===== src/rtl/ex_operand_stage.sv =====
// ID/EX operand register feeding the ALU: valid/ready capture, EX/WB forwarding
// at capture, and writeback refresh of held operands while downstream stalls.

module ex_operand_fwd #(
  parameter int XLEN  = 32,
  parameter int RADDR = 5
) (
  input  logic [RADDR-1:0] rs,
  input  logic [XLEN-1:0]  rs_val,
  input  logic [RADDR-1:0] held_rs,
  input  logic             ex_valid,
  input  logic             ex_reg_write,
  input  logic [RADDR-1:0] ex_rd,
  input  logic [XLEN-1:0]  alu_result,
  input  logic             wb_we,
  input  logic [RADDR-1:0] wb_rd,
  input  logic [XLEN-1:0]  wb_data,
  output logic [XLEN-1:0]  fwd_val,
  output logic             held_wb_hit
);
  logic ex_hit, wb_hit;

  always_comb begin
    ex_hit      = ex_valid && ex_reg_write && (ex_rd == rs) && (rs != '0);
    wb_hit      = wb_we && (wb_rd == rs) && (rs != '0);
    // EX result is younger than writeback, so it wins on a double hit
    fwd_val     = ex_hit ? alu_result : (wb_hit ? wb_data : rs_val);
    held_wb_hit = wb_we && (wb_rd == held_rs) && (held_rs != '0);
  end
endmodule

module ex_operand_stage #(
  parameter int XLEN  = 32,
  parameter int RADDR = 5
) (
  input  logic             clk,
  input  logic             reset,
  input  logic             id_valid,
  output logic             id_ready,
  input  logic [RADDR-1:0] id_rs1,
  input  logic [RADDR-1:0] id_rs2,
  input  logic [XLEN-1:0]  id_rs1_val,
  input  logic [XLEN-1:0]  id_rs2_val,
  input  logic [XLEN-1:0]  id_imm,
  input  logic             id_use_imm,
  input  logic [2:0]       id_alu_sel,
  input  logic [RADDR-1:0] id_rd,
  input  logic             id_reg_write,
  input  logic             flush,
  input  logic             ex_ready,
  input  logic [XLEN-1:0]  alu_result,
  input  logic             wb_we,
  input  logic [RADDR-1:0] wb_rd,
  input  logic [XLEN-1:0]  wb_data,
  output logic             ex_valid,
  output logic [XLEN-1:0]  alu_a,
  output logic [XLEN-1:0]  alu_b,
  output logic [2:0]       alu_sel,
  output logic [RADDR-1:0] ex_rd,
  output logic             ex_reg_write
);
  localparam int NUM_SRC = 2;

  logic                             ex_valid_q, ex_valid_d;
  logic [XLEN-1:0]                  alu_a_q, alu_a_d, alu_b_q, alu_b_d;
  logic [2:0]                       alu_sel_q, alu_sel_d;
  logic [RADDR-1:0]                 ex_rd_q, ex_rd_d;
  logic                             ex_reg_write_q, ex_reg_write_d;
  logic [NUM_SRC-1:0][RADDR-1:0]    rs_q, rs_d;
  logic                             use_imm_q, use_imm_d;

  logic [NUM_SRC-1:0][RADDR-1:0]    src_idx;
  logic [NUM_SRC-1:0][XLEN-1:0]     src_val, fwd_val;
  logic [NUM_SRC-1:0]               held_hit;
  logic                             capture, stall;

  assign src_idx = {id_rs2, id_rs1};
  assign src_val = {id_rs2_val, id_rs1_val};

  genvar g;
  generate
    for (g = 0; g < NUM_SRC; g++) begin : g_src
      ex_operand_fwd #(.XLEN(XLEN), .RADDR(RADDR)) u_fwd (
        .rs          (src_idx[g]),
        .rs_val      (src_val[g]),
        .held_rs     (rs_q[g]),
        .ex_valid    (ex_valid_q),
        .ex_reg_write(ex_reg_write_q),
        .ex_rd       (ex_rd_q),
        .alu_result  (alu_result),
        .wb_we       (wb_we),
        .wb_rd       (wb_rd),
        .wb_data     (wb_data),
        .fwd_val     (fwd_val[g]),
        .held_wb_hit (held_hit[g])
      );
    end
  endgenerate

  assign id_ready = !ex_valid_q || ex_ready;
  assign capture  = id_valid && id_ready && !flush;
  assign stall    = ex_valid_q && !ex_ready && !flush;

  always_comb begin
    ex_valid_d     = ex_valid_q;
    alu_a_d        = alu_a_q;
    alu_b_d        = alu_b_q;
    alu_sel_d      = alu_sel_q;
    ex_rd_d        = ex_rd_q;
    ex_reg_write_d = ex_reg_write_q;
    rs_d           = rs_q;
    use_imm_d      = use_imm_q;

    if (flush)         ex_valid_d = 1'b0;
    else if (capture)  ex_valid_d = 1'b1;
    else if (ex_ready) ex_valid_d = 1'b0;

    if (capture) begin
      alu_a_d        = fwd_val[0];
      alu_b_d        = id_use_imm ? id_imm : fwd_val[1];
      alu_sel_d      = id_alu_sel;
      ex_rd_d        = id_rd;
      ex_reg_write_d = id_reg_write;
      rs_d           = src_idx;
      use_imm_d      = id_use_imm;
    end else if (stall) begin
      // Writeback landing during a stall would otherwise leave a stale operand
      if (held_hit[0])               alu_a_d = wb_data;
      if (held_hit[1] && !use_imm_q) alu_b_d = wb_data;
    end
  end

  always_ff @(posedge clk or posedge reset) begin
    if (reset) begin
      ex_valid_q     <= 1'b0;
      alu_a_q        <= '0;
      alu_b_q        <= '0;
      alu_sel_q      <= 3'b000;
      ex_rd_q        <= '0;
      ex_reg_write_q <= 1'b0;
      rs_q           <= '0;
      use_imm_q      <= 1'b0;
    end else begin
      ex_valid_q     <= ex_valid_d;
      alu_a_q        <= alu_a_d;
      alu_b_q        <= alu_b_d;
      alu_sel_q      <= alu_sel_d;
      ex_rd_q        <= ex_rd_d;
      ex_reg_write_q <= ex_reg_write_d;
      rs_q           <= rs_d;
      use_imm_q      <= use_imm_d;
    end
  end

  assign ex_valid     = ex_valid_q;
  assign alu_a        = alu_a_q;
  assign alu_b        = alu_b_q;
  assign alu_sel      = alu_sel_q;
  assign ex_rd        = ex_rd_q;
  assign ex_reg_write = ex_reg_write_q;
endmodule


===== config.mk =====
export PLATFORM = asap7
export DESIGN_NAME = ex_operand_stage
export DESIGN_NICKNAME = d
export VERILOG_FILES = /design/src/rtl/ex_operand_stage.sv
export SDC_FILE = /design/constraint.sdc
export NUM_CORES = 1
export LEC_CHECK = 0
export ABC_AREA = 1
export ABC_CLOCK_PERIOD_IN_PS = 440
export BUFFER_PORTS_ARGS = -buffer_cell BUFx2_ASAP7_75t_R
export CORE_MARGIN = 1
export CORE_UTILIZATION = 59
export CORNER = BC
export CTS_CLUSTER_DIAMETER = 15
export DETAILED_ROUTE_END_ITERATION = 10
export HOLD_SLACK_MARGIN = 6.0
export PLACE_DENSITY_LB_ADDON = 0.25
export SLEW_MARGIN = 40
export SYNTH_ARGS = -nofsm -noshare
export SYNTH_HDL_FRONTEND = slang
export SYNTH_SLANG_ARGS = --single-unit

===== constraint.sdc =====
# times in ps, capacitances in fF
create_clock -name clk -period 440 [get_ports clk]
set_input_delay 88 -clock clk [delete_from_list [all_inputs] [get_ports clk]]
set_output_delay 88 -clock clk [all_outputs]
set_load 2 [all_outputs]

* Word level (Yosys, flattened, before mapping)
Cells that the tools add are included.
Cells by class: add/sub/neg operators 0, multiply operators 0, div/mod/pow operators 0, $lt $le $gt $ge 0, equality and inequality tests 6, shifts and indexed selects 0, muxes and demuxes 14, bitwise logic cells 0, reduce and logical (&&, ||, !) cells 33
Operators with widths (number):
- $mux 32 | 11
- $eq 5x5->1 | 6
- $reduce_bool 5->1 | 4
- $logic_and 1x1->1 | 18
- $reduce_bool 2->1 | 3
- $logic_not 1->1 | 4
- $reduce_and 2->1 | 2
- $mux 1 | 3
- $reduce_bool 3->1 | 1
- $logic_or 1x1->1 | 1
Word-level totals: flip-flop bits (word level) 85, bits in latches 0, memory bits (writable) 0, ROM bits 0, input port bits 191, output and inout bits 75, logic and storage cells 62, memories kept 0

* Depth between registers and ports, before layout
Gate-level depths: netlist of the first run.
depth in word-level cells 7, depth in mapped cells 11, gate-level depth less buffers 10

* By module
From an unflattened synthesis of the first run, not the netlist that was laid out.
Unflattened totals: cell total of the unflattened synthesis 1341, area, all modules 153.732 µm²
Modules (own cells, without submodules):
- ex_operand_stage | times used 1, cells each 751, area each 87.976 µm², sequential area each 32.222 µm²
- ex_operand_fwd | times used 2, cells each 295, area each 32.878 µm², sequential area each 0.000 µm²

* Worst setup path before layout of the first run
No wires, ideal clock.
path type input -> register, start input wb_rd[1], end register alu_b_q[15] (netlist: alu_b[15]), library setup time 15.1 ps, arrival 239.4 ps, required time 424.9 ps, path slack 185.5 ps, stages on the path 11, path buffers 3, cell sequence BUFx2 INVx1 NOR2x1 NOR2x1 NAND2x1 NOR2x1 BUFx3 BUFx4f AOI21x1 OAI21x1 AOI21x1
On the way: longest elaborated chain between the ends 7, elaborated cells between the ends (all ways) 13, classes of those cells 2 x eq/ne; 4 x mux; 7 x reduce/logical
Ends and longest elaborated chain:
- start, declared | RTL line 53 | input logic [RADDR-1:0] wb_rd,
- $eq 5x5->1 | RTL line 25 | wb_hit = wb_we && (wb_rd == rs) && (rs != '0);
- $logic_and 1x1->1 (2 in a row) | RTL line 25
- $mux 32 (2 in a row) | RTL line 27 | fwd_val = ex_hit ? alu_result : (wb_hit ? wb_data : rs_val);
- $mux 32 | RTL line 120 | alu_b_d = id_use_imm ? id_imm : fwd_val[1];
- $mux 32 | RTL line 118 | if (capture) begin
- end signal, assigned | RTL line 146 | alu_b_q <= alu_b_d;
- end, declared | RTL line 65 | logic [XLEN-1:0] alu_a_q, alu_a_d, alu_b_q, alu_b_d;
Several ways; a longest one is shown, not always the timed one. A chain may end at the register's enable or synchronous reset.

* Worst setup path after layout of the first run
start register ex_valid_q (netlist: ex_valid), end register alu_a_q[11] (netlist: alu_a[11])
On the way: longest elaborated chain between the ends 6, elaborated cells between the ends (all ways) 14, classes of those cells 2 x mux; 12 x reduce/logical
Ends and longest elaborated chain:
- start, declared | RTL line 64 | logic ex_valid_q, ex_valid_d;
- start signal, assigned | RTL line 144 | ex_valid_q <= ex_valid_d;
- $logic_not 1->1 | RTL line 100 | assign id_ready = !ex_valid_q || ex_ready;
- $logic_or 1x1->1 | RTL line 100
- $logic_and 1x1->1 (2 in a row) | RTL line 101 | assign capture = id_valid && id_ready && !flush;
- $reduce_bool 2->1 (no source line)
- $reduce_and 2->1 (no source line)
- end signal, assigned | RTL line 145 | alu_a_q <= alu_a_d;
- end, declared | RTL line 65
Several ways; a longest one is shown, not always the timed one.

==> results.toml, run 1 <==
[logic_synthesis]
ys_types = 32
postSynthAreaPerCell_um2 = 0.123
syn_area_um2 = 121
yosys-top-cells-area = "DFFASRHQNx1 27%, AOI21x1 18%, OAI21x1 12%, NOR3x1 8.6%, INVx1 5.6%"
synthCells = 983
yosysTopAreaCell = "DFFASRHQNx1"
ys_warn_count = 1
yosysTopAreaCellShare = 0.267
synth_seq_cells = 85
ys_seq_area_frac = 0.267

[drt]
avgViaCountPerCell = 7.13
firstDrtPassIters = 4
drc = 0
ant_nets = 0
routed-via-count = 9924
wl_um = 3120
wl_per_cell_um = 2.24
drt_iter0_drc = 314

[power]
leakage_nw = 69.3
ir_drop_uv = 2780
pwr_density_cell_nw_per_um2 = 8430
power_mw = 1.21

[die]
die_area_um2 = 266
row_count = 52
dieWidth_um = 16.3
core_area_um2 = 200
start_util = 0.604
die_h_um = 16.3
ioPinCount = 266

[setup_path]
arrival_ps = 375
setup.worst_path.class = "flop to flop"
worst_ep_required_time_ps = 475
crit_path_end_kind = "flop"
critPathLaunchType = "flop"
cp_cell_sequence = "INVx3 > NAND2x2 > AND3x4 > AO21x2 > INVx5 > NOR3x1 > AOI21x1"
worstPathMaxFanout = 64
slowest_delay_ps = 72
cp_slowest_cell = "INVx5"

[cells_and_area]
final_common_cell = "BUFx2"
fin_nets = 1474
final_cell_mix = "265 x BUFx2, 189 x AOI21x1, 155 x INVx1"
antenna_cells = 0
area_growth_syn_to_layout_pct = 18.6
drive_above_1_share = 0.333
stdcell_count = 1392
finalInstanceArea_um2 = 143
utilization = 0.716

[sta]
finalSetupViolations = 0
max_freq_ghz = 2.94
tightest_slew_ps = 167
worst_clock_skew_ps = 4.16
period_share = 0.772
fin_tns_setup_ps = 0
hold_violations = 0
worst_slack_ps = 100
slew_headroom = 0.477
rsz0062_at_grt = "false"
holdWs_ps = 39.9
finalMaxSlewViolations = 0
min_period_ps = 340

[placement]
place_area_um2 = 142
portBuffers = 265
placed_cells = 1376
pre_cts_slack_ps = 68.2
place_congestion = 0.599
hpwl_um = 2320

[global_routing]
grt_pass1_vias = 9617
grt_max_degree = 69
grt_usage = 0.143
gr-total-overflow = 0
grt_pass1_wl_um = 4840

[clocking]
postCtsSetupBuffers = 0
clk_pin_slew_ps = 22
clkLatencyLatePin_ps = 50
cts.sinks = 85
max-clock-path-buffers = 2
numCtsBuffers = 9
cts_hold_buf = 0
root_buffer = "BUFx4"
cts.repair.resized = 0
cts_max_level = 3
tritoncts = "built"

[job]
cap_viol_max_count = 0

[hold_path]
hold_class = "flop to flop"

[outcome]
status = "finished, final reports clean"
## power by group
group	switching (mW)	total [mW]	internal (mW)
Combinational	0.357	0.604	0.246
Clock	0.114	0.182	0.0685
Sequential	0.0376	0.422	0.384
Total	0.509	1.21	0.699
## area by class of cell
class	count	area [um2]
multi-input cells	658	74.4
fillers	1107	56.8
flip-flops and latches	85	32.2
repair buffers	282	21.0
inverters	162	7.29
tie cells	85	3.72
well taps	104	3.03
clock buffers	10	1.09
clock inverters	6	0.539
## cells by family after synthesis
logic type,after synthesis,synth area share
buffers and inverters,239,0.120
XOR/XNOR,23,0.0305
AND/OR/NAND/NOR,228,0.207
flip-flops,85,0.267
other,1,0.000362
AO/OA/AOI/OAI,407,0.376
## synth_stat cells, drive strengths merged
cell type and instances:
AND2 50, AND3 5, AND4 2, AO21 51
AO22 2, AOI21 189, AOI22 2, BUF 77
DFFASRHQN 85, INV 162, NAND2 29, NAND3 2
NOR2 73, NOR3 65, OA21 42, OA22 1
OAI21 120, OR2 2, TIEHI 1, XNOR2 10
XOR2 13
## critical path, delay by kind of cell, from the launching register on
family,cells,cell delay (ps)
AO/OA/AOI/OAI,2,71
buffers and inverters,2,84
flip-flops,1,54
AND/OR/NAND/NOR,3,76
## path summary, 6_finish.rpt
| kind | startpoint | end | slack (ps) | cells after the start |
|---|---|---|---|---|
| max | ex_valid | alu_a[11] | 100 | 7 |
| min | use_imm_q | use_imm_q | 40 | 1 |
| max reg2reg | ex_valid | alu_a[11] | 100 | 7 |
| min reg2reg | use_imm_q | use_imm_q | 40 | 1 |
| max in group asynchronous | reset | rs_q[5] | 282 | 3 |
| min in group asynchronous | reset | alu_b[17] | 70 | 2 |
## registers in the layout, summed over array words and instances (netlist names)
name and count:
alu_a 32, alu_b 32, rs_q 10, ex_rd 5, alu_sel 3, ex_reg_write 1, ex_valid 1, use_imm_q 1
## per-layer routing
metal / share of wire / global-route usage / wire [um]
M2: 0.32 / 0.318 / 983
M3: 0.47 / 0.285 / 1470
M4: 0.16 / 0.0504 / 495
M6: 0 / 0 / 0
M5: 0.054 / 0.0477 / 169
M7: 0 / 0 / 0
No activity file was read; power rests on OpenSTA's default activity.
==> run 2, diff against run 1 <==
- ABC_CLOCK_PERIOD_IN_PS: 440 -> 291
- CORE_UTILIZATION: 59 -> 49
- clock period: 440 -> 291 ps (I/O delays scaled with it)
==> results.toml, run 2 (same netlist as run 1, synthesis figures left out) <==
[placement]
pre_cts_slack_ps = 33.4
portBuffers = 265
hpwl_um = 2430
place_congestion = 0.556

[sta]
period_share = 0.870
slew_headroom = 0.558
rsz0062_at_grt = "false"
tightest_slew_ps = 141
worst_slack_ps = 37.9
min_period_ps = 253
finalSetupViolations = 0
fin_tns_setup_ps = 0
holdWs_ps = 19.7
max_freq_ghz = 3.95
worst_clock_skew_ps = 2.94
hold_violations = 0
finalMaxSlewViolations = 0

[drt]
wl_per_cell_um = 2.31
routed-via-count = 9959
firstDrtPassIters = 3
wl_um = 3260
avgViaCountPerCell = 7.06
ant_nets = 0
drc = 0
drt_iter0_drc = 103

[power]
leakage_nw = 71.7
ir_drop_uv = 3940
pwr_density_cell_nw_per_um2 = 12600

[clocking]
cts.sinks = 85
clk_pin_slew_ps = 19
clkLatencyLatePin_ps = 49
postCtsSetupBuffers = 0
tritoncts = "built"
root_buffer = "BUFx4"
max-clock-path-buffers = 2
numCtsBuffers = 9
cts_hold_buf = 0
cts_max_level = 3
cts.repair.resized = 0

[global_routing]
grt_pass1_vias = 9346
grt_max_degree = 66
grt_usage = 0.125
grt_pass1_wl_um = 5020
gr-total-overflow = 0

[die]
die_h_um = 17.7
start_util = 0.502
row_count = 57
ioPinCount = 266
core_area_um2 = 241
die_area_um2 = 313
dieWidth_um = 17.7

[setup_path]
worst_ep_required_time_ps = 327
worstPathMaxFanout = 32
worstSetupStartpoint = "ex_valid"
regToRegSetupSlack_ps = 38
rr_startpoint = "ex_valid"
critPathLaunchType = "flop"
crit_path_end_kind = "flop"
arrival_ps = 289
setup.worst_path.class = "flop to flop"

[cells_and_area]
area_growth_syn_to_layout_pct = 20.4
antenna_cells = 0
n_fill_cell = 1419
multi_input_area_um2 = 74.4
final_common_cell = "BUFx2"
final-seq-area_um2 = 32.2
drive_above_1_share = 0.338
utilization = 0.604
fin_nets = 1485
final_cell_mix = "267 x BUFx2, 189 x AOI21x1, 155 x INVx1"

[job]
cap_viol_max_count = 0

[outcome]
status = "finished, final reports clean"

[hold_path]
hold_class = "input port to flop"
worstHoldStart = "id_alu_sel[0]"
## run 2: path summary, 6_finish.rpt
| path | endpoint | depth (start not counted) |
|---|---|---|
| hold reg to reg | use_imm_q | 1 |
| setup reg to reg | alu_a[23] | 8 |
| hold / removal | alu_sel[0] | 2 |
| setup / recovery | alu_a[23] | 8 |
| min in group asynchronous | alu_a[16] | 2 |
| max in group asynchronous | alu_b[17] | 3 |
## run 2: layout make-up
class | count | share of cell area
multi-input cells | 658 | 0.511
flip-flops and latches | 85 | 0.221
repair buffers | 293 | 0.158
inverters | 162 | 0.0501
tie cells | 85 | 0.0256
well taps | 114 | 0.0228
clock buffers | 13 | 0.0101
clock inverters | 1 | 0.000501
## run 2: metal layers
layer  part of all wire  wire, um  up-vias  GRT usage
M1                    -         -     3735          -
M2                 0.34      1120     5299      0.276
M3                 0.49      1580      757      0.254
M4                 0.12       396      168     0.0453
M5                0.048       157        0     0.0370
M6                    0         0        0          0
M7                    0         0        -          0
## run 2: critical path, stage by stage (launching register included)
cell and delay (ps):
DFFASRHQNx1 54, INVx3 10, NAND2x2 12, AND3x4 31, INVx4 19, OA21x2 22, INVx3 42, AOI21x1 16
AOI21x1 13
## run 2: metrics by stage
| stage | cells | area, um2 | power [mW] |
|---|---|---|---|
| after floorplan | 1067 | 125 | 1.31 |
| after global placement | 1397 | 144 | 1.56 |
| after detailed placement | 1397 | 144 | 1.57 |
| after CTS | 1411 | 145 | 1.84 |
| after global routing | 1411 | 145 | 1.89 |
| final | 1411 | 145 | 1.83 |
## run 2: report_power, final
group | total (mW) | internal [mW] | switching, mW
registers | 0.638 | 0.582 | 0.0563
logic | 0.921 | 0.379 | 0.542
clock network | 0.274 | 0.123 | 0.151
==> run 3, diff against run 2 <==
- ABC_AREA: 1 -> default
- CORE_UTILIZATION: 49 -> 48
==> results.toml, run 3 <==
[logic_synthesis]
yosysTopAreaCellShare = 0.320
syn_area_um2 = 101
synthCells = 801
ys_seq_area_frac = 0.320
synth_seq_cells = 85
ys_types = 38
ys_top_cells_by_count = "155 x OA21x2, 101 x INVx1, 85 x DFFASRHQNx1"
yosys-top-cells-area = "DFFASRHQNx1 32%, OA21x2 16%, AO21x1 6.5%, AO221x1 5.5%, NAND2x1 5.3%"
yosysTopAreaCell = "DFFASRHQNx1"
ys_warn_count = 1
ys_async_sr_fraction = 1.00
synth.most_common_cell = "OA21x2"
synthFlopType = "DFFASRHQNx1"
postSynthAreaPerCell_um2 = 0.126

[die]
core_area_um2 = 206
die_area_um2 = 272
ioPinCount = 266
dieWidth_um = 16.5
row_count = 53
die_h_um = 16.5
start_util = 0.488

[sta]
finalSetupViolations = 0
rsz0062_at_grt = "false"
finalMaxSlewViolations = 0
min_period_ps = 247
fin_tns_setup_ps = 0
tightest_slew_ps = 88.2
max_freq_ghz = 4.04
worst_slack_ps = 43.6
hold_violations = 0
slew_headroom = 0.724
period_share = 0.850
worst_clock_skew_ps = 4.04

[placement]
hpwl_um = 2220
place_congestion = 0.581
pre_cts_slack_ps = 31.8
portBuffers = 265

[cells_and_area]
n_fill_cell = 1204
fin_nets = 1307
area_growth_syn_to_layout_pct = 25.3
antenna_cells = 0
final_common_cell = "BUFx2"
drive_above_1_share = 0.460
final_cell_mix = "267 x BUFx2, 155 x OA21x2, 100 x INVx1"

[setup_path]
rr_startpoint = "rs_q[7]"
crit_path_end_kind = "flop"
critPathLaunchType = "flop"
rr_worst_depth = 7
arrival_ps = 281
worst_ep_required_time_ps = 325
worstPathMaxFanout = 32
setup.worst_path.class = "flop to flop"
regToRegSetupSlack_ps = 44
rr_endpoint = "alu_b[17]"

[global_routing]
m2_usage = 0.282
grt_pass1_vias = 8650
grt_usage = 0.131
use_m3 = 0.259
grt_max_degree = 42
grt_pass1_wl_um = 4420
busiest_layer = "M2"
gr-total-overflow = 0
grt.m4_usage = 0.0430

[clocking]
clkLatencyLatePin_ps = 49
cts_hold_buf = 0
numCtsBuffers = 9
root_buffer = "BUFx4"
clk_pin_slew_ps = 21
max-clock-path-buffers = 2
postCtsSetupBuffers = 0
cts.sinks = 85
cts.repair.resized = 0
tritoncts = "built"
cts_max_level = 3

[drt]
routed-via-count = 9330
drt_iter0_drc = 219
drc = 0
wl_per_cell_um = 2.42
avgViaCountPerCell = 7.60
firstDrtPassIters = 4
ant_nets = 0
wl_um = 2970
dr_wl_m3_um = 1400
wl_m4_um = 428
wirelength_m2_um = 913

[power]
ir_drop_uv = 3140
pwr_density_cell_nw_per_um2 = 11600
leakage_nw = 68.3

[outcome]
status = "finished, final reports clean"

[job]
cap_viol_max_count = 0

[hold_path]
hold_class = "input port to async pin"
run 3: final cells by class:
class | instances | area [um2] | area share
multi-input cells | 541 | 58.2 | 0.461
well taps | 106 | 3.09 | 0.0245
inverters | 103 | 4.55 | 0.0360
flip-flops and latches | 85 | 32.2 | 0.255
clock inverters | 2 | 0.175 | 0.00139
tie cells | 85 | 3.72 | 0.0294
clock buffers | 14 | 1.65 | 0.0131
repair buffers | 291 | 22.6 | 0.179
run 3: worst max-delay path, cell delays in order, from the launching register on:
cell,delay (ps)
DFFASRHQNx1,55
OA211x2,27
OA211x2,25
AND5x1,20
OAI21x1,27
BUFx24,31
AOI21x1,15
AOI22x1,12
run 3: cell families after synthesis:
family | count (synthesis) | synth area share
DFF | 85 | 0.320
xor gates and xnor gates | 24 | 0.0382
other | 1 | 0.000434
buffers and inverters | 174 | 0.102
and+or+nand+nor | 172 | 0.164
AOI/OAI and AO/OA | 345 | 0.375
run 3: per-layer routing:
| metal | vias to the layer above | part of all wire |
|---|---|---|
| M1 | 3393 | - |
| M2 | 4890 | 0.31 |
| M3 | 850 | 0.47 |
| M4 | 197 | 0.14 |
| M5 | 0 | 0.077 |
| M6 | 0 | 0 |
| M7 | - | 0 |
run 3: how the worst max path moves through the flow:
stage | from | endpoint | slack [ps]
after floorplan | wb_rd[2] | alu_b[0] | 57
after global placement | wb_rd[2] | alu_b[17] | 33
after detailed placement | wb_rd[2] | alu_b[5] | 32
after CTS | rs_q[7] | alu_b[9] | 55
after global routing | rs_q[7] | alu_b[18] | 44
final | rs_q[7] | alu_b[17] | 44
run 3: per-stage QoR:
stage / power (mW) / instance area (um2) / std cells / util / hold WS [ps]
floorplan: 0.974 / 104 / 885 / - / 37.2
global route: 1.50 / 126 / 1227 / 0.612 / 20.1
finish: 1.46 / 126 / 1227 / 0.612 / 22.1
global placement: 1.17 / 124 / 1211 / 0.603 / 38.4
CTS: 1.46 / 126 / 1227 / 0.612 / 20.1
detailed placement: 1.17 / 124 / 1211 / 0.603 / 38.4
run 3: power by group:
| part | leakage, nW | internal, mW | switching (mW) |
|---|---|---|---|
| Clock | 1.44 | 0.141 | 0.158 |
| Sequential | 10.4 | 0.495 | 0.0676 |
| Combinational | 56.4 | 0.311 | 0.288 |
| Total | 68.3 | 0.947 | 0.513 |
